**src/rtl/div_unit_pkg.sv**
```systemverilog
// Shared state type and counter width for the div_unit_32b divider.
package div_unit_pkg;

  typedef enum logic [1:0] {
    IDLE,
    CALC,
    DONE
  } state_t;

  // Enough bits to count all quotient steps of a 32-bit divide.
  localparam int CNT_W = 6;

endpackage

```
**src/rtl/div_unit_dpath.sv**
```systemverilog
// Datapath for the restoring divider: remainder, quotient/dividend shift register,
// divisor register and the nbits+1-bit trial subtractor.
module div_unit_dpath
  import div_unit_pkg::*;
#(
  parameter int nbits = 32
) (
  input  logic             clk,
  input  logic             reset,
  input  logic             load,
  input  logic             load_zero,
  input  logic             step,
  input  logic [nbits-1:0] dividend,
  input  logic [nbits-1:0] divisor,
  output logic [nbits-1:0] quot,
  output logic [nbits-1:0] rem
);

  logic [nbits-1:0] rem_q;
  logic [nbits-1:0] quot_q;
  logic [nbits-1:0] divisor_q;
  logic [nbits:0]   shifted;
  logic [nbits:0]   diff;

  // quot_q starts out holding the dividend; its MSB feeds the remainder each step.
  always_comb begin
    shifted = {rem_q, quot_q[nbits-1]};
    diff    = shifted - {1'b0, divisor_q};
  end

  always_ff @(posedge clk or posedge reset) begin
    if (reset) begin
      rem_q     <= '0;
      quot_q    <= '0;
      divisor_q <= '0;
    end else if (load_zero) begin
      rem_q     <= dividend;
      quot_q    <= '1;
      divisor_q <= divisor;
    end else if (load) begin
      rem_q     <= '0;
      quot_q    <= dividend;
      divisor_q <= divisor;
    end else if (step) begin
      rem_q  <= diff[nbits] ? shifted[nbits-1:0] : diff[nbits-1:0];
      quot_q <= {quot_q[nbits-2:0], ~diff[nbits]};
    end
  end

  assign quot = quot_q;
  assign rem  = rem_q;

endmodule

```
**src/rtl/div_unit_32b.sv**
```systemverilog
// Unsigned sequential divider with valid/ready handshakes, one quotient bit per cycle.
// Define DIV_UNIT_EARLY_ZERO_EN to finish divide-by-zero in one cycle.
module div_unit_32b
  import div_unit_pkg::*;
#(
  parameter int nbits = 32
) (
  input  logic             clk,
  input  logic             reset,
  input  logic             in_val,
  output logic             in_rdy,
  input  logic [nbits-1:0] in_dividend,
  input  logic [nbits-1:0] in_divisor,
  output logic             out_val,
  input  logic             out_rdy,
  output logic [nbits-1:0] out_quot,
  output logic [nbits-1:0] out_rem
);

  state_t           state_q, state_d;
  logic [CNT_W-1:0] cnt_q;
  logic             accept;
  logic             zero_div;
  logic             load;
  logic             load_zero;
  logic             step;
  logic [nbits-1:0] dp_quot;
  logic [nbits-1:0] dp_rem;

`ifdef DIV_UNIT_EARLY_ZERO_EN
  assign zero_div = (in_divisor == '0);
`else
  assign zero_div = 1'b0;
`endif

  always_ff @(posedge clk or posedge reset) begin
    if (reset) begin
      state_q <= IDLE;
      cnt_q   <= '0;
    end else begin
      state_q <= state_d;
      if (accept) begin
        cnt_q <= '0;
      end else if (state_q == CALC) begin
        cnt_q <= cnt_q + CNT_W'(1);
      end
    end
  end

  // in_rdy is masked by reset so nothing is offered while reset is held.
  always_comb begin
    state_d   = state_q;
    in_rdy    = 1'b0;
    out_val   = 1'b0;
    accept    = 1'b0;
    load      = 1'b0;
    load_zero = 1'b0;
    step      = 1'b0;
    case (state_q)
      IDLE: begin
        in_rdy = ~reset;
        if (in_val && in_rdy) begin
          accept    = 1'b1;
          load      = ~zero_div;
          load_zero = zero_div;
          state_d   = zero_div ? DONE : CALC;
        end
      end
      CALC: begin
        step = 1'b1;
        if (cnt_q == CNT_W'(nbits - 1)) begin
          state_d = DONE;
        end
      end
      DONE: begin
        out_val = 1'b1;
        if (out_rdy) begin
          state_d = IDLE;
        end
      end
      default: state_d = IDLE;
    endcase
  end

  div_unit_dpath #(
    .nbits(nbits)
  ) u_dpath (
    .clk      (clk),
    .reset    (reset),
    .load     (load),
    .load_zero(load_zero),
    .step     (step),
    .dividend (in_dividend),
    .divisor  (in_divisor),
    .quot     (dp_quot),
    .rem      (dp_rem)
  );

  assign out_quot = (state_q == DONE) ? dp_quot : '0;
  assign out_rem  = (state_q == DONE) ? dp_rem  : '0;

endmodule

```
**config.mk**
```make
export PLATFORM = ihp-sg13g2
export DESIGN_NAME = div_unit_32b
export DESIGN_NICKNAME = d
export VERILOG_FILES = /design/src/rtl/div_unit_pkg.sv /design/src/rtl/div_unit_dpath.sv /design/src/rtl/div_unit_32b.sv
export SDC_FILE = /design/constraint.sdc
export NUM_CORES = 1
export LEC_CHECK = 0
export BUFFER_PORTS_ARGS = -buffer_cell sg13g2_buf_2
export CAP_MARGIN = 20
export CORE_UTILIZATION = 35
export CTS_BUF_LIST = sg13g2_buf_8
export CTS_CLUSTER_DIAMETER = 60
export CTS_CLUSTER_SIZE = 8
export DETAILED_ROUTE_END_ITERATION = 10
export PLACE_DENSITY = 0.53
export SYNTH_ARGS = -nofsm -noshare
export SYNTH_HDL_FRONTEND = slang
export SYNTH_SLANG_ARGS = --single-unit
```
**constraint.sdc**
```tcl
create_clock -name clk -period 6.4 [get_ports clk]
set_input_delay 0 -clock clk [delete_from_list [all_inputs] [get_ports clk]]
set_output_delay 0 -clock clk [all_outputs]
set_load 0.01 [all_outputs]
```
**ihp-sg13g2_excerpts/config.mk**
```make
# From ihp-sg13g2/config.mk (excerpt)
# A value set with ?= is a default, which the design's own settings replace.
export DONT_USE_CELLS += \
sg13g2_lgcp_1 \
sg13g2_sighold \
sg13g2_slgcp_1 \
sg13g2_dfrbp_2
export CORE_MARGIN ?= 17.5
export PLACE_DENSITY ?= 0.65
export MIN_ROUTING_LAYER    ?= Metal2
export MAX_ROUTING_LAYER    ?= Metal5
```
**ihp-sg13g2_excerpts/tech.lef**
```lef
# From ihp-sg13g2/lef/sg13g2_tech.lef (excerpt)
LAYER Metal1
  TYPE ROUTING ;
  DIRECTION HORIZONTAL ;
  PITCH 0.42 ;
  WIDTH 0.16 ;
END Metal1
LAYER Metal2
  TYPE ROUTING ;
  DIRECTION VERTICAL ;
  PITCH 0.48 ;
  WIDTH 0.20 ;
END Metal2
LAYER Metal3
  TYPE ROUTING ;
  DIRECTION HORIZONTAL ;
  PITCH 0.42 ;
  WIDTH 0.20 ;
END Metal3
LAYER Metal4
  TYPE ROUTING ;
  DIRECTION VERTICAL ;
  PITCH 0.48 ;
  WIDTH 0.20 ;
END Metal4
LAYER Metal5
  TYPE ROUTING ;
  DIRECTION HORIZONTAL ;
  PITCH 0.42 ;
  WIDTH 0.20 ;
END Metal5
# From ihp-sg13g2/lef/sg13g2_stdcell.lef (excerpt)
SITE CoreSite
  CLASS CORE ;
  SIZE 0.48 BY 3.78 ;
END CoreSite
```
**ihp-sg13g2_excerpts/setRC.tcl**
```tcl
# From ihp-sg13g2/setRC.tcl (excerpt)
# kohm/um and pF/um, for estimates until the routed wires are extracted.
set_layer_rc -layer Metal2 -resistance 2.53519E-03 -capacitance 1.69121E-04
set_layer_rc -layer Metal3 -resistance 1.54329E-03 -capacitance 1.82832E-04
set_layer_rc -layer Metal4 -resistance 6.31424E-04 -capacitance 1.66454E-04
set_layer_rc -layer Metal5 -resistance 6.84051E-04 -capacitance 8.57431E-05
set_wire_rc -signal -resistance 2.07259E-03 -capacitance 1.73072E-04
set_wire_rc -clock -resistance 2.48603E-03 -capacitance 1.44812E-04
```
**ihp-sg13g2_excerpts/cells.lib**
```liberty
/* Parts of the Liberty data used for synthesis and timing (excerpt, values as in the source).
   Cells: for some kinds of gate, the type with the most total area after synthesis of the first
   run. It also covers part of the worst setup path after layout of the first run. Delay tables are
   given for some arcs of that path, cut to the rows and columns near its slews and loads. Other
   cells, attributes and tables are omitted. */
/* ihp-sg13g2/lib/sg13g2_stdcell_typ_1p20V_25C.lib */
library (sg13g2_stdcell_typ_1p20V_25C) {
  delay_model : table_lookup;
  capacitive_load_unit (1,pf);
  leakage_power_unit : "1pW";
  time_unit : "1ns";
  voltage_unit : "1V";
  nom_temperature : 25;
  nom_voltage : 1.2;
  operating_conditions (sg13g2_stdcell_typ_1p20V_25C) {
    process : 1;
    temperature : 25;
    voltage : 1.2;
  }
  lu_table_template (TIMING_DELAY_7x7ds1) {
    variable_1 : input_net_transition;
    variable_2 : total_output_net_capacitance;
  }
  cell (sg13g2_and2_1) {
    area : 9.072;
    cell_leakage_power : 137.61;
    pin (X) {
      direction : "output";
      function : "(A*B)";
    }
    pin (A) {
      direction : "input";
      capacitance : 0.00254256;
    }
    pin (B) {
      direction : "input";
      capacitance : 0.00253612;
    }
  }
  cell (sg13g2_and4_1) {
    area : 14.5152;
    pin (X) {
      direction : "output";
      function : "(A*B*C*D)";
      timing () {
        related_pin : "C";
        timing_sense : positive_unate;
        timing_type : combinational;
        cell_rise (TIMING_DELAY_7x7ds1) {
          index_1 ("0.174, 0.3294");
          index_2 ("0.001, 0.0234");
          values ( \
            "0.185561, 0.270213", \
            "0.219531, 0.307341" \
          );
        }
      }
    }
    pin (A) {
      direction : "input";
      capacitance : 0.00236977;
    }
    pin (B) {
      direction : "input";
      capacitance : 0.00249579;
    }
    pin (C) {
      direction : "input";
      capacitance : 0.00249119;
    }
    pin (D) {
      direction : "input";
      capacitance : 0.00249915;
    }
  }
  cell (sg13g2_buf_1) {
    area : 7.2576;
    pin (X) {
      direction : "output";
      function : "A";
      timing () {
        related_pin : "A";
        timing_sense : positive_unate;
        timing_type : combinational;
        cell_rise (TIMING_DELAY_7x7ds1) {
          index_1 ("0.0186, 0.0966, 0.174, 0.3294");
          index_2 ("0.0234, 0.039, 0.0648");
          values ( \
            "0.115315, 0.158891, 0.230819", \
            "0.149228, 0.192875, 0.26469", \
            "0.170779, 0.214343, 0.286279", \
            "0.202704, 0.246186, 0.317797" \
          );
        }
      }
    }
    pin (A) {
      direction : "input";
      capacitance : 0.00226339;
    }
  }
  cell (sg13g2_dfrbpq_1) {
    area : 48.9888;
    cell_leakage_power : 510.516;
    pin (Q) {
      direction : "output";
      function : "IQ";
      timing () {
        related_pin : "CLK";
        timing_sense : non_unate;
        timing_type : rising_edge;
        cell_rise (TIMING_DELAY_7x7ds1) {
          index_1 ("0.0186, 0.0966");
          index_2 ("0.001, 0.0234");
          values ( \
            "0.156312, 0.221556", \
            "0.193883, 0.259702" \
          );
        }
      }
    }
    pin (CLK) {
      direction : "input";
      capacitance : 0.00276968;
    }
    pin (D) {
      direction : "input";
      capacitance : 0.00141962;
    }
    pin (RESET_B) {
      direction : "input";
      capacitance : 0.00508666;
    }
    ff (IQ,IQN) {
      clear : "RESET_B'";
      clocked_on : "CLK";
      next_state : "D";
    }
  }
  cell (sg13g2_nand4_1) {
    area : 10.8864;
    pin (Y) {
      direction : "output";
      function : "!(A*B*C*D)";
      timing () {
        related_pin : "B";
        timing_sense : negative_unate;
        timing_type : combinational;
        cell_rise (TIMING_DELAY_7x7ds1) {
          index_1 ("0.0966, 0.174, 0.3294");
          index_2 ("0.001, 0.0234");
          values ( \
            "0.059887, 0.138172", \
            "0.0758231, 0.173476", \
            "0.0962333, 0.228698" \
          );
        }
      }
    }
    pin (A) {
      direction : "input";
      capacitance : 0.00287103;
    }
    pin (B) {
      direction : "input";
      capacitance : 0.00301034;
    }
    pin (C) {
      direction : "input";
      capacitance : 0.00302907;
    }
    pin (D) {
      direction : "input";
      capacitance : 0.00299934;
    }
  }
  cell (sg13g2_o21ai_1) {
    area : 9.072;
    cell_leakage_power : 126.64;
    pin (Y) {
      direction : "output";
      function : "!((A1+A2)*B1)";
    }
    pin (A1) {
      direction : "input";
      capacitance : 0.00337155;
    }
    pin (A2) {
      direction : "input";
      capacitance : 0.0033406;
    }
    pin (B1) {
      direction : "input";
      capacitance : 0.00320963;
    }
  }
  cell (sg13g2_xnor2_1) {
    area : 14.5152;
    pin (Y) {
      direction : "output";
      function : "!(A^B)";
      timing () {
        related_pin : "B";
        timing_sense : non_unate;
        timing_type : combinational;
        cell_rise (TIMING_DELAY_7x7ds1) {
          index_1 ("0.0966, 0.174, 0.3294, 0.6408");
          index_2 ("0.001, 0.0234");
          values ( \
            "0.0754391, 0.216223", \
            "0.0931871, 0.250497", \
            "0.117208, 0.310498", \
            "0.149833, 0.402467" \
          );
        }
      }
    }
    pin (A) {
      direction : "input";
      capacitance : 0.00562179;
    }
    pin (B) {
      direction : "input";
      capacitance : 0.00508831;
    }
  }
}
```
* After elaboration in Yosys (flattened, before gate mapping)
Index checks and enable logic that the tools add are counted.
** Cells by class
- $add $sub $neg :: 2
- Equal/unequal tests :: 6
- Mux-type cells :: 18
- Bitwise gates (word level) :: 2
- Reduce and logical (&&, ||, !) cells :: 5
** Operators by type and width (count)
- $mux 32 :: 7
- $sub 33x32->33 :: 1
- $mux 6 :: 2
- $add 6x1->6 const B :: 1
- $eq 6x5->1 const B :: 1
- $mux 2 :: 3
- $pmux 2 s3 :: 1
- $mux 1 :: 5
- $ne 2x2->1 const B :: 2
- $reduce_bool 2->1 :: 2
- $reduce_and 3->1 :: 1
- $eq 2x1->1 const B :: 1
- $eq 2x2->1 const B :: 1
- $logic_not 2->1 :: 1
- $ne 2x1->1 const B :: 1
- $not 1->1 :: 2
- $logic_and 1x1->1 :: 1
** Storage, ports and cells
- Bits in registers :: 104
- Output and inout port bits :: 66
- Word-level logic and storage cells :: 38

* Depth between registers and ports, before layout
Gate-level depths: netlist of the first run.
- Word-level depth :: 5
- Mapped depth :: 17

* Cells and area by module
A second synthesis of the first run with hierarchy kept.
** Second synthesis, totals
- Cell total of the unflattened synthesis :: 994
- Area total of the unflattened synthesis :: 14168.3 µm²
** Modules (own cells, without submodules)
- div_unit_dpath :: times used 1, cells an instance 876, area each 12745.9 µm²
- div_unit_32b :: times used 1, cells an instance 118, area each 1422.5 µm²

* Worst setup path after synthesis of the first run
Ideal clock, no wire load.
- Path type :: register to register
- Start point :: reg u_dpath.rem_q[11] (netlist: u_dpath.rem[11])
- End point :: reg u_dpath.rem_q[6] (netlist: u_dpath.rem[6])
- Arrival :: 2023 ps
- Data required time :: 6285 ps
- Slack :: 4261 ps
- Stages on the path, launching flop included :: 17
- Buffers on the path :: 4
- Clock period less this slack :: 2139 ps
- Path through :: dfrbpq_1 > buf_16 > nand2b_2 > a221oi_1 > nand2_2 > or2_1 > a221oi_1 > o21ai_1 > buf_4 > nand3_1 > nand4_1 > nand4_1 > buf_4 > xnor2_1 > buf_8 > and4_1 > or3_1
** Between the ends
- Word-level cells in the longest chain between the ends :: 4
** Ends and longest elaborated chain
- start: declaration :: line div_unit_dpath.sv:19 : logic [nbits-1:0] rem_q;
- start signal: assignment :: line div_unit_dpath.sv:37 : rem_q <= dividend;
- start signal: assignment :: line div_unit_dpath.sv:45 : rem_q <= diff[nbits] ? shifted[nbits-1:0] : diff[nbits-1:0];
- $sub 33x32->33 :: line div_unit_dpath.sv:28 : diff = shifted - {1'b0, divisor_q};
- $mux 32 :: line div_unit_dpath.sv:45
- $mux 32 :: line div_unit_dpath.sv:44 : end else if (step) begin
- $mux 32 :: line div_unit_dpath.sv:40 : end else if (load) begin
No other way between the ends. The select of a mux whose other input is x is not followed.
A chain may end at the register's enable or synchronous reset.

* Final worst setup path of the first run
- Start point :: reg u_dpath.rem_q[6] (netlist: u_dpath.rem[6])
- End point :: reg u_dpath.rem_q[6] (netlist: u_dpath.rem[6])
Same word-level chain as after synthesis.

* Cells and area after synthesis of the first run, for the excerpt's cell types
** Cells by type
- dfrbpq_1 :: count 104, area 5094.8 µm²
- and2_1 :: count 96, area 870.9 µm²
- o21ai_1 :: count 80, area 725.8 µm²
- buf_1 :: count 68, area 493.5 µm²
- xnor2_1 :: count 22, area 319.3 µm²
- nand4_1 :: count 27, area 293.9 µm²
- and4_1 :: count 7, area 101.6 µm²
- types not in the excerpt (28) :: count 531, area 5223.2 µm²
- total :: count 935, area 13123.1 µm²

* Worst setup path after layout of the first run, arc by arc
With extracted wires. A load is pins plus wire; the timer also models wire resistance, so a delay can differ from the table's value at that load.
** Launch
- Path type :: register to register
- Clock arrival at the launching flip-flop :: 0.2367 ns
** Arcs
- dfrbpq_1 :: pins CLK -> Q, edges rise -> rise, wire delay to the input 0.0000 ns, input slew 0.0359 ns, load capacitance 0.0061 pF, cell delay 0.1794 ns, output arrival 0.4161 ns
- buf_1 :: pins A -> X, edges rise -> rise, wire delay to the input 0.0001 ns, input slew 0.0353 ns, load capacitance 0.0328 pF, cell delay 0.1486 ns, output arrival 0.5648 ns
- nor2b_1 :: pins A -> Y, edges rise -> fall, wire delay to the input 0.0001 ns, input slew 0.1393 ns, load capacitance 0.0037 pF, cell delay 0.0602 ns, output arrival 0.6250 ns
- nor4_1 :: pins B -> Y, edges fall -> rise, wire delay to the input 0.0000 ns, input slew 0.0402 ns, load capacitance 0.0166 pF, cell delay 0.3038 ns, output arrival 0.9288 ns
- and4_1 :: pins C -> X, edges rise -> rise, wire delay to the input 0.0002 ns, input slew 0.3246 ns, load capacitance 0.0039 pF, cell delay 0.2300 ns, output arrival 1.1591 ns
- a221oi_1 :: pins B2 -> Y, edges rise -> fall, wire delay to the input 0.0000 ns, input slew 0.0489 ns, load capacitance 0.0230 pF, cell delay 0.1572 ns, output arrival 1.3163 ns
- o21ai_1 :: pins A2 -> Y, edges fall -> rise, wire delay to the input 0.0006 ns, input slew 0.1867 ns, load capacitance 0.0323 pF, cell delay 0.3536 ns, output arrival 1.6704 ns
- nand3_1 :: pins B -> Y, edges rise -> fall, wire delay to the input 0.0005 ns, input slew 0.3463 ns, load capacitance 0.0110 pF, cell delay 0.2069 ns, output arrival 1.8779 ns
- nand4_1 :: pins B -> Y, edges fall -> rise, wire delay to the input 0.0001 ns, input slew 0.1494 ns, load capacitance 0.0045 pF, cell delay 0.0850 ns, output arrival 1.9630 ns
- nand4_1 :: pins C -> Y, edges rise -> fall, wire delay to the input 0.0000 ns, input slew 0.0616 ns, load capacitance 0.0252 pF, cell delay 0.2877 ns, output arrival 2.2507 ns
- xnor2_1 :: pins B -> Y, edges fall -> rise, wire delay to the input 0.0002 ns, input slew 0.2979 ns, load capacitance 0.0078 pF, cell delay 0.1685 ns, output arrival 2.4194 ns
- buf_1 :: pins A -> X, edges rise -> rise, wire delay to the input 0.0000 ns, input slew 0.1322 ns, load capacitance 0.0461 pF, cell delay 0.2218 ns, output arrival 2.6412 ns
- buf_1 :: pins A -> X, edges rise -> rise, wire delay to the input 0.0015 ns, input slew 0.1928 ns, load capacitance 0.0242 pF, cell delay 0.1768 ns, output arrival 2.8195 ns
- buf_1 :: pins A -> X, edges rise -> rise, wire delay to the input 0.0003 ns, input slew 0.1058 ns, load capacitance 0.0478 pF, cell delay 0.2195 ns, output arrival 3.0393 ns
- and4_1 :: pins C -> X, edges rise -> rise, wire delay to the input 0.0006 ns, input slew 0.1993 ns, load capacitance 0.0032 pF, cell delay 0.1994 ns, output arrival 3.2393 ns
- or3_1 :: pins A -> X, edges rise -> rise, wire delay to the input 0.0000 ns, input slew 0.0413 ns, load capacitance 0.0017 pF, cell delay 0.0785 ns, output arrival 3.3178 ns
** At the end point
- Arrival :: 3.3178 ns
- Data required time :: 6.5262 ns
- Slack :: 3.2083 ns

==> metrics.md, run 1 <==
| Metric | Value |
|---|---|
| Worst Setup SP | `u_dpath.rem[6]$_DFFE_PP0P_` |
| DR DRC count | `0` |
| Sequential element share of the synthesized area | `0.388` |
| CTS clk-pin slew, worst paths | `around 0.04 ns` |
| Share of cells above drive strength 1 | `0.133` |
| Power Total | `0.00383 W` |
| Failing checks | `max-fanout violations` |
| Via count | `a little under 7000` |
| Row cnt | `50` |
| WS Path Type | `flip-flop to flip-flop` |
| Ys Warns | `1` |
| CP Launch Type | `flip-flop` |
| Routability Congestion | `0.543` |
| CTS tree | `done` |
| Worst hold path class | `primary input to flip-flop` |
| Core area | `about 36000 um2` |
| CTS root buf | `buf_8` |
| Clk Latency, worst-skew pair | `between 0.2 and 0.25 ns` |
| Resized Gates After CTS | `0` |
| Vias in the first global route | `roughly 7200` |
| Routed Antenna Nets | `0` |
| Max Slew Vio Count | `0` |
| Syn Area/Cell | `14.0 um2` |
| Nets | `1225` |
| Average wire per standard cell | `~26 um` |
| Finish-stage setup viols | `0` |
| Maximum buffer depth of the clock tree | `2` |
| Crit path DAT | `about 3.3 ns` |
| Die W | `about 230 um` |
| Detailed placement HPWL | `around 24000 um` |
| Final Hold Fails | `0` |
| CTS Sinks | `approximately 100` |
| Status | `finished, violations left` |
| Final setup TNS | `0 ns` |
| Worst Min Path Start | `in_val` |
| Top post-synthesis cells by count | `104 x dfrbpq_1, 96 x and2_1, 94 x nand2_1, 80 x o21ai_1, 70 x nand3_1` |
| Origin of the critical flop-to-flop path | `u_dpath.rem[6]$_DFFE_PP0P_` |
| Antenna Cells | `0` |
| # IOs | `roughly 130` |
| Die ar. | `approximately 52000 um2` |
| Worst clock skew | `~0.0041 ns` |
| Lkg Pwr | `1370 nW` |
| Top-count cell post-synth | `dfrbpq_1` |
| Synthesized flop and latch total | `between 100 and 150` |
| Total power divided by cell area | `245 nW/um2` |
| Yosys top cell by area | `dfrbpq_1` |
| Antenna violations before repair | `0` |
| Fmax | `about 310 MHz` |
| Tapcells | `0` |
| Yosys cell types | `35` |
| Grt total ovfl | `0` |
| Worst Tran Pin Value | `between 0.4 and 0.5 ns` |
| Dominant synthesized flop cell | `dfrbpq_1` |
| Effective utilization at floorplan | `0.360` |
| Largest cells by area after synthesis | `dfrbpq_1 39%, and2_1 6.6%, o21ai_1 5.5%` |
| IO buf count | `between 100 and 150` |
| Area share of the largest cell type after synthesis | `0.388` |
| Final wirelength | `approximately 30000 um` |
| 1st-iter DRT viols | `about 340` |
| First-pass iteration count of the detailed router | `4` |
| Max transition margin | `0.838` |
| Largest net degree at the start of global routing | `17` |
| Global-route wire length before repair | `approximately 48000 um` |
| Tot GR Track Use | `0.0781` |
| Mapped Nets | `approximately 1000` |
| Vias/cell | `a little under 6` |
| Max Cap Violations | `0` |
| Tcrit/Tclk final | `0.499` |
| Netlist Area Pre-Place | `13100 um2` |
| CTS Buf Count | `17` |
| Max H-tree Level | `4` |
| Chip height | `229 um` |
| VDD IR max | `0.00381 V` |
| Synth-to-layout area growth | `19.3%` |
| RSZ-0062 raised after global routing | `false` |
| Critical Path End Type | `flip-flop` |
| Critical Path RT | `about 6.5 ns` |
| Cell count after synthesis | `just over 900` |
| Period minus WS final | `3.19 ns` |
| Max-fanout violation count | `1` |
| Max Fanout on Critical Path | `8` |
cell type report:
type / instances / area, um2
Clock inverter: 8 / 43.5
Timing Repair Buffer: 296 / 2980
Multi-Input combinational cell: 707 / 6970
Fill cell: 2346 / 20800
Sequential cell: 104 / 5090
Inverter: 31 / 171
Clock buffer: 17 / 401
worst max-delay path, stage by stage (launching register included):
cell and delay, ns:
dfrbpq_1 0.18, buf_1 0.15, nor2b_1 0.06, nor4_1 0.30
and4_1 0.23, a221oi_1 0.16, o21ai_1 0.35, nand3_1 0.21
nand4_1 0.09, nand4_1 0.29, xnor2_1 0.17, buf_1 0.22
buf_1 0.18, buf_1 0.22, and4_1 0.20, or3_1 0.08
sequential cells by signal, summed over array words and instances, names as in the netlist:
signal             count
u_dpath.rem           32
cnt_q                  6
u_dpath.divisor_q     32
u_dpath.quot          32
state_q                2
layout by cell type (no fill, tap or decap), types with 10 or more instances in the layout:
| master | instances |
|---|---|
| nand3_1 | 70 |
| xnor2_1 | 22 |
| or3_1 | 11 |
| inv_1 | 38 |
| a221oi_1 | 12 |
| xor2_1 | 11 |
| mux2_1 | 22 |
| buf_2 | 133 |
| nand3b_1 | 10 |
| dlygate4sd3_1 | 65 |
| or4_1 | 17 |
| buf_8 | 17 |
| and2_1 | 96 |
| nor4_1 | 12 |
| nand2b_1 | 30 |
| nand2_1 | 94 |
| buf_1 | 98 |
| dfrbpq_1 | 104 |
| a21oi_1 | 53 |
| nor2_1 | 49 |
| nor2b_1 | 34 |
| o21ai_1 | 80 |
| nand4_1 | 27 |
| nor3_1 | 16 |
| a22oi_1 | 13 |
logic make-up after synthesis:
| group | count (synthesis) | synth area share |
|---|---|---|
| DFF | 104 | 0.388 |
| muxes | 23 | 0.0319 |
| and+or+nand+nor | 486 | 0.340 |
| buffers and inverters | 124 | 0.0807 |
| xor gates and xnor gates | 33 | 0.0365 |
| AOI/OAI and AO/OA | 165 | 0.123 |
per-stage QoR:
stage | std cells | worst slack (ns) | hold WS (ns) | cell area (um2) | utilization
2_1_floorplan | 935 | 4.26 | 0.0465 | 13100 | -
3_3_place_gp | 1073 | 3.35 | 0.144 | 14200 | 0.388
3_5_place_dp | 1073 | 3.23 | 0.151 | 14200 | 0.388
4_1_cts | 1162 | 3.21 | 0.00237 | 15600 | 0.429
5_1_grt | 1163 | 2.87 | 0.0399 | 15700 | 0.429
6_report | 1163 | 3.21 | 0.0527 | 15700 | 0.429
timing repair:
| action | CTS | global route |
|---|---|---|
| hold endpoints to repair | 64 | 1 |
| hold buffers | 64 | 1 |
| setup buffers | 0 | 0 |
metal layers:
metal,vias up,track usage,wire (um)
Metal1,3730,-,-
Metal2,3142,0.183,15800
Metal3,53,0.134,14300
Metal5,-,0,0
Metal4,0,0,235
power breakdown:
group | switching, W | total [W] | internal [W]
clock | 0.000174 | 0.000373 | 0.000198
combinational | 0.00102 | 0.00187 | 0.000852
sequential | 0.000226 | 0.00159 | 0.00136
total | 0.00142 | 0.00383 | 0.00241
final timing paths:
path	endpoint	slack, ns	depth (start not counted)
min in group asynchronous	cnt_q[5]$_DFFE_PP0P_	0.08	2
max in group asynchronous	u_dpath.divisor_q[15]$_DFFE_PP0P_	5.07	7
max	u_dpath.rem[6]$_DFFE_PP0P_	3.21	15
max reg2reg	u_dpath.rem[6]$_DFFE_PP0P_	3.21	15
min reg2reg	cnt_q[2]$_DFFE_PP0P_	0.30	1
min	state_q[0]$_DFFE_PP0P_	0.05	3
Note: power is estimated with default switching activity, not from simulation.
==> run 2, diff against run 1 <==
Settings changed: PLACE_DENSITY 0.53 to 0.55.
Clock period 6.4 ns to 2.6 ns, I/O delays scaled along.
==> metrics.md, run 2 (synthesis gave the netlist of run 1 again) <==
| Metric | Value |
|---|---|
| First-pass iteration count of the detailed router | `4` |
| Tot GR Track Use | `0.0794` |
| Period minus WS final | `approximately 2.4 ns` |
| Max Slew Vio Count | `0` |
| Routed Antenna Nets | `0` |
| 1st-iter DRT viols | `approximately 230` |
| Grt total ovfl | `0` |
| IO buf count | `approximately 130` |
| # IOs | `134` |
| Max-fanout violation count | `1` |
| VDD IR max | `approximately 0.019 V` |
| CTS clk-pin slew, worst paths | `roughly 0.040 ns` |
| Status | `finished, violations left` |
| Final Hold Fails | `0` |
| Via count | `just over 7000` |
| Max transition margin | `0.860` |
| Row cnt | `50` |
| CTS Sinks | `~100` |
| Total power divided by cell area | `around 610 nW/um2` |
| Nets | `approximately 1200` |
| Placed Instance Area | `about 14000 um2` |
| Worst Tran Pin Value | `between 0.3 and 0.4 ns` |
| Fmax | `between 400 and 500 MHz` |
| Antenna violations before repair | `0` |
| Final setup TNS | `0 ns` |
| Max H-tree Level | `4` |
| Final wirelength | `between 30000 and 40000 um` |
| Final Util | `0.434` |
| WS Path Type | `flip-flop to flip-flop` |
| Largest net degree at the start of global routing | `17` |
| Critical Path RT | `2.72 ns` |
| Global-route wire length before repair | `48600 um` |
| CTS tree | `done` |
| # fillers | `2289` |
| Leading cell type in the layout, fill and taps excluded | `buf_2` |
| Clk Latency, worst-skew pair | `approximately 0.24 ns` |
| Worst hold path class | `primary input to async pin` |
| Max Cap Violations | `0` |
| DR DRC count | `0` |
| Dpl cells | `around 1100` |
| Non-Filler Instances | `about 1200` |
| Routability Congestion | `0.543` |
| Wire length on Metal3 | `15000 um` |
| Tapcells | `0` |
| Detailed placement HPWL | `24300 um` |
| Cell area after layout | `~16000 um2` |
| DR WL Metal4 | `about 500 um` |
| Tcrit/Tclk final | `0.925` |
| WL Metal2 | `about 16000 um` |
| Max Fanout on Critical Path | `8` |
| Worst clock skew | `slightly above 0.006 ns` |
| CP Launch Type | `flip-flop` |
| Vias in the first global route | `roughly 7400` |
| Failing checks | `max-fanout violations` |
| Antenna Cells | `0` |
| Die W | `between 200 and 250 um` |
| CTS root buf | `buf_8` |
| Maximum buffer depth of the clock tree | `2` |
| Effective utilization at floorplan | `0.360` |
| Crit path DAT | `around 2.5 ns` |
| Core area | `~36000 um2` |
| Finish-stage setup viols | `0` |
| Share of cells above drive strength 1 | `0.143` |
| Die ar. | `52300 um2` |
| Vias/cell | `6.01` |
| CTS Buf Count | `17` |
| Synth-to-layout area growth | `20.5%` |
| Critical Path End Type | `flip-flop` |
| Commonest non-fill, non-tap cells in the layout | `143 x buf_2, 103 x dfrbpq_1, 103 x buf_1, 96 x and2_1, 94 x nand2_1` |
| Chip height | `roughly 230 um` |
| Average wire per standard cell | `26.5 um` |
| Lkg Pwr | `1370 nW` |
==> run 2: cell count changes in the layout (fill, tap and decap cells not counted) <==
cell,change
nor4_2,+1
dfrbpq_1,-1
buf_2,+10
buf_1,+5
buf_4,+1
a21oi_2,+1
a21oi_1,-1
nor4_1,-1
dfrbpq_2,+1
==> run 2: cell type report <==
type | count | area (um2) | area share
Clock buffer | 17 | 401 | 0.0253
Inverter | 31 | 171 | 0.0108
Sequential cell | 104 | 5100 | 0.322
Timing Repair Buffer | 312 | 3120 | 0.197
Multi-Input combinational cell | 707 | 6990 | 0.442
Clock inverter | 8 | 43.5 | 0.00275
==> run 2: repair_timing <==
item / 4_1_cts / 5_1_grt
endpoints found under the setup margin: 0 / 27
setup buffers: 0 / 4
resized for setup: 0 / 6
hold endpoints to repair: 65 / 0
hold buffers: 65 / 0
==> run 2: path summary, 6_finish.rpt <==
kind                                                     end  slack [ns]                        start  cells after the start
worst max-delay path              u_dpath.rem[3]$_DFFE_PP0P_        0.20  u_dpath.rem[11]$_DFFE_PP0P_                     16
worst min register to register          cnt_q[2]$_DFFE_PP0P_        0.30         cnt_q[2]$_DFFE_PP0P_                      1
max in group asynchronous       u_dpath.quot[19]$_DFFE_PP0P_        1.70                        reset                      5
worst min-delay path              u_dpath.rem[8]$_DFFE_PP0P_        0.11                        reset                      2
worst max register to register    u_dpath.rem[3]$_DFFE_PP0P_        0.20  u_dpath.rem[11]$_DFFE_PP0P_                     16
min in group clk                u_dpath.quot[11]$_DFFE_PP0P_        0.15                       in_val                      3
==> run 2: worst max-delay path: stages (launching register included) <==
cell and delay [ns]:
dfrbpq_1 0.23, nand2b_2 0.13, nand3_1 0.10, o21ai_1 0.19
and4_1 0.19, a221oi_1 0.07, buf_2 0.12, o21ai_1 0.16
nand3_1 0.17, nand4_1 0.09, nand4_1 0.11, buf_2 0.11
xor2_1 0.12, buf_2 0.14, buf_2 0.13, or4_1 0.19
nand4_1 0.05
==> run 2: where the power goes <==
group | total, W | switching, W | internal, W
registers | 0.00390 | 0.000549 | 0.00335
logic | 0.00485 | 0.00260 | 0.00224
clock network | 0.000914 | 0.000426 | 0.000487
==> run 2: layer usage <==
layer	vias up	share of wire	track usage
Metal5	-	0	0
Metal4	0	0.016	0
Metal1	3756	-	-
Metal3	79	0.48	0.140
Metal2	3249	0.50	0.181
==> run 2: per-stage QoR <==
step                      setup WS, ns  hold slack [ns]  power [W]
after floorplan                  0.461           0.0465    0.00779
after global placement           0.135            0.153    0.00856
after detailed placement        0.0730            0.163    0.00859
after CTS                       0.0458           0.0880    0.00959
after global routing          -0.00356           0.0950     0.0104
final                            0.196            0.109    0.00966
==> run 3, diff against run 2 <==
Clock period 2.6 ns to 2 ns, I/O delays scaled along.
==> metrics.md, run 3 (synthesis gave the netlist of run 1 again) <==
| Metric | Value |
|---|---|
| Tapcells | `0` |
| # fillers | `2248` |
| Post-Place Worst Slack | `-0.320 ns` |
| Die W | `229 um` |
| Combinational power share | `0.589` |
| Non-Filler Instances | `1318` |
| Final Hold Fails | `0` |
| Worst Tran Pin Value | `~0.38 ns` |
| Via count | `7480` |
| Final WS setup | `-0.234 ns` |
| RSZ-0062 raised after global routing | `true` |
| Routability Congestion | `around 0.55` |
| R2r worst-path depth | `17` |
| Critical Path End Type | `flip-flop` |
| Final setup TNS | `-5.87 ns` |
| Antenna Cells | `0` |
| Maximum buffer depth of the clock tree | `2` |
| Worst clock skew | `between 0.006 and 0.007 ns` |
| Worst R2R End | `u_dpath.rem[14]$_DFFE_PP0P_` |
| Failing checks | `max-fanout violations, negative setup slack` |
| Effective utilization at floorplan | `0.360` |
| 1st-iter DRT viols | `between 300 and 400` |
| Max Cap Violations | `0` |
| Sequential power share | `0.331` |
| Final wirelength | `32300 um` |
| Max Slew Vio Count | `0` |
| Finish-stage setup viols | `33` |
| First-pass iteration count of the detailed router | `4` |
| Setup slack, reg-to-reg | `-0.23 ns` |
| Total power divided by cell area | `about 860 nW/um2` |
| DR WL Metal4 | `between 800 and 900 um` |
| Area of the multi-input gates | `around 7100 um2` |
| Vias/cell | `~5.7` |
| Antenna violations before repair | `0` |
| Detailed placement HPWL | `25100 um` |
| Row cnt | `50` |
| DR DRC count | `0` |
| Routed Antenna Nets | `0` |
| Tot GR Track Use | `0.0824` |
| CTS Buf Count | `17` |
| Crit path DAT | `around 2.4 ns` |
| CP Launch Type | `flip-flop` |
| P_int | `about 0.0096 W` |
| Average wire per standard cell | `24.5 um` |
| Tcrit/Tclk final | `1.12` |
| Sw Ratio | `0.350` |
| Clk Latency, worst-skew pair | `roughly 0.24 ns` |
| Chip height | `229 um` |
| Fmax | `about 450 MHz` |
| Max-fanout violation count | `1` |
| Share of cells above drive strength 1 | `0.166` |
| Wire length on Metal3 | `about 14000 um` |
| Max Fanout on Critical Path | `7` |
| Origin of the critical flop-to-flop path | `u_dpath.rem[10]$_DFFE_PP0P_` |
| Max H-tree Level | `4` |
| CTS root buf | `buf_8` |
| Lkg Pwr | `approximately 1300 nW` |
| Synth-to-layout area growth | `31.9%` |
| IO buf count | `133` |
| Max transition margin | `0.848` |
| Leading cell type in the layout, fill and taps excluded | `buf_1` |
| Nets | `approximately 1400` |
| # IOs | `approximately 130` |
| Worst hold path class | `primary input to async pin` |
| Core area | `~36000 um2` |
| Critical Path RT | `about 2.1 ns` |
| CTS clk-pin slew, worst paths | `0.04 ns` |
| Grt total ovfl | `0` |
| Commonest non-fill, non-tap cells in the layout | `216 x buf_1, 153 x buf_2, 99 x dfrbpq_1, 96 x and2_1, 92 x nand2_1` |
| Vias in the first global route | `roughly 7700` |
| VDD IR max | `around 0.020 V` |
| WS Path Type | `flip-flop to flip-flop` |
| Global-route wire length before repair | `~51000 um` |
| Die ar. | `approximately 52000 um2` |
| Status | `finished, violations left` |
| CTS Sinks | `approximately 100` |
| CTS tree | `done` |
| Dpl cells | `1209` |
| FF+latch area | `5100 um2` |
| Period minus WS final | `~2.2 ns` |
| Clock power share | `0.080` |
| WL Metal2 | `about 17000 um` |
| Switch Pwr | `between 0.005 and 0.006 W` |
| Largest net degree at the start of global routing | `17` |
run 3: metrics by stage:
| step | util | area [um2] | hold WS, ns | power [W] |
|---|---|---|---|---|
| after detailed placement | 0.420 | 15300 | 0.164 | 0.0123 |
| after global routing | 0.475 | 17300 | 0.102 | 0.0159 |
| after floorplan | - | 13200 | 0.0465 | 0.0103 |
| after CTS | 0.471 | 17200 | 0.106 | 0.0144 |
| final | 0.475 | 17300 | 0.115 | 0.0148 |
| after global placement | 0.420 | 15300 | 0.160 | 0.0122 |
run 3: routing by layer:
metal,vias up,track usage,part of all wire
Metal5,-,0,0.00062
Metal4,3,0.00125,0.025
Metal3,135,0.135,0.45
Metal2,3307,0.200,0.53
Metal1,4035,-,-
run 3: timing repair:
item,in CTS,in global routing
setup buffers,21,5
pin swaps,40,20
gates cloned,0,0
gates resized for setup,34,12
endpoints found under the setup margin,33,33
hold buffers,65,0
hold endpoints to repair,65,0
run 3: worst max path at each step:
stage | start | to | depth (start not counted)
finish | u_dpath.rem[10]$_DFFE_PP0P_ | u_dpath.rem[14]$_DFFE_PP0P_ | 17
global placement | u_dpath.rem[11]$_DFFE_PP0P_ | u_dpath.rem[3]$_DFFE_PP0P_ | 16
global route | u_dpath.rem[10]$_DFFE_PP0P_ | u_dpath.rem[14]$_DFFE_PP0P_ | 16
floorplan | u_dpath.rem[11]$_DFFE_PP0P_ | u_dpath.rem[11]$_DFFE_PP0P_ | 16
detailed placement | u_dpath.divisor_q[12]$_DFFE_PP0P_ | u_dpath.rem[29]$_DFFE_PP0P_ | 16
CTS | u_dpath.rem[11]$_DFFE_PP0P_ | u_dpath.rem[6]$_DFFE_PP0P_ | 17
run 3: area by class of cell:
class / instances / area share
clock buffer: 17 / 0.0232
clock inverter: 8 / 0.00251
inverter: 31 / 0.00995
multi-input combinational: 707 / 0.408
sequential: 104 / 0.295
timing repair buffer: 451 / 0.261
run 3: power by group through the flow:
| stage | logic (W) | registers, W | clock network (W) |
|---|---|---|---|
| 2_1_floorplan | 0.00561 | 0.00466 | 0 |
| 3_3_place_gp | 0.00726 | 0.00491 | 0 |
| 3_5_place_dp | 0.00739 | 0.00491 | 0 |
| 4_1_cts | 0.00833 | 0.00490 | 0.00122 |
| 5_1_grt | 0.00962 | 0.00500 | 0.00129 |
| 6_report | 0.00873 | 0.00491 | 0.00118 |
run 3: worst max-delay path, stage by stage (launching register included):
cell      delay [ns]
dfrbpq_2        0.19
buf_1           0.07
nor2b_2         0.10
a221oi_1        0.11
o21ai_1         0.10
and4_1          0.18
a221oi_1        0.06
buf_2           0.10
o21ai_1         0.16
nand3_1         0.15
nand4_1         0.08
nand4_1         0.15
buf_2           0.12
xnor2_1         0.13
buf_8           0.13
buf_8           0.08
and4_1          0.12
or3_1           0.08
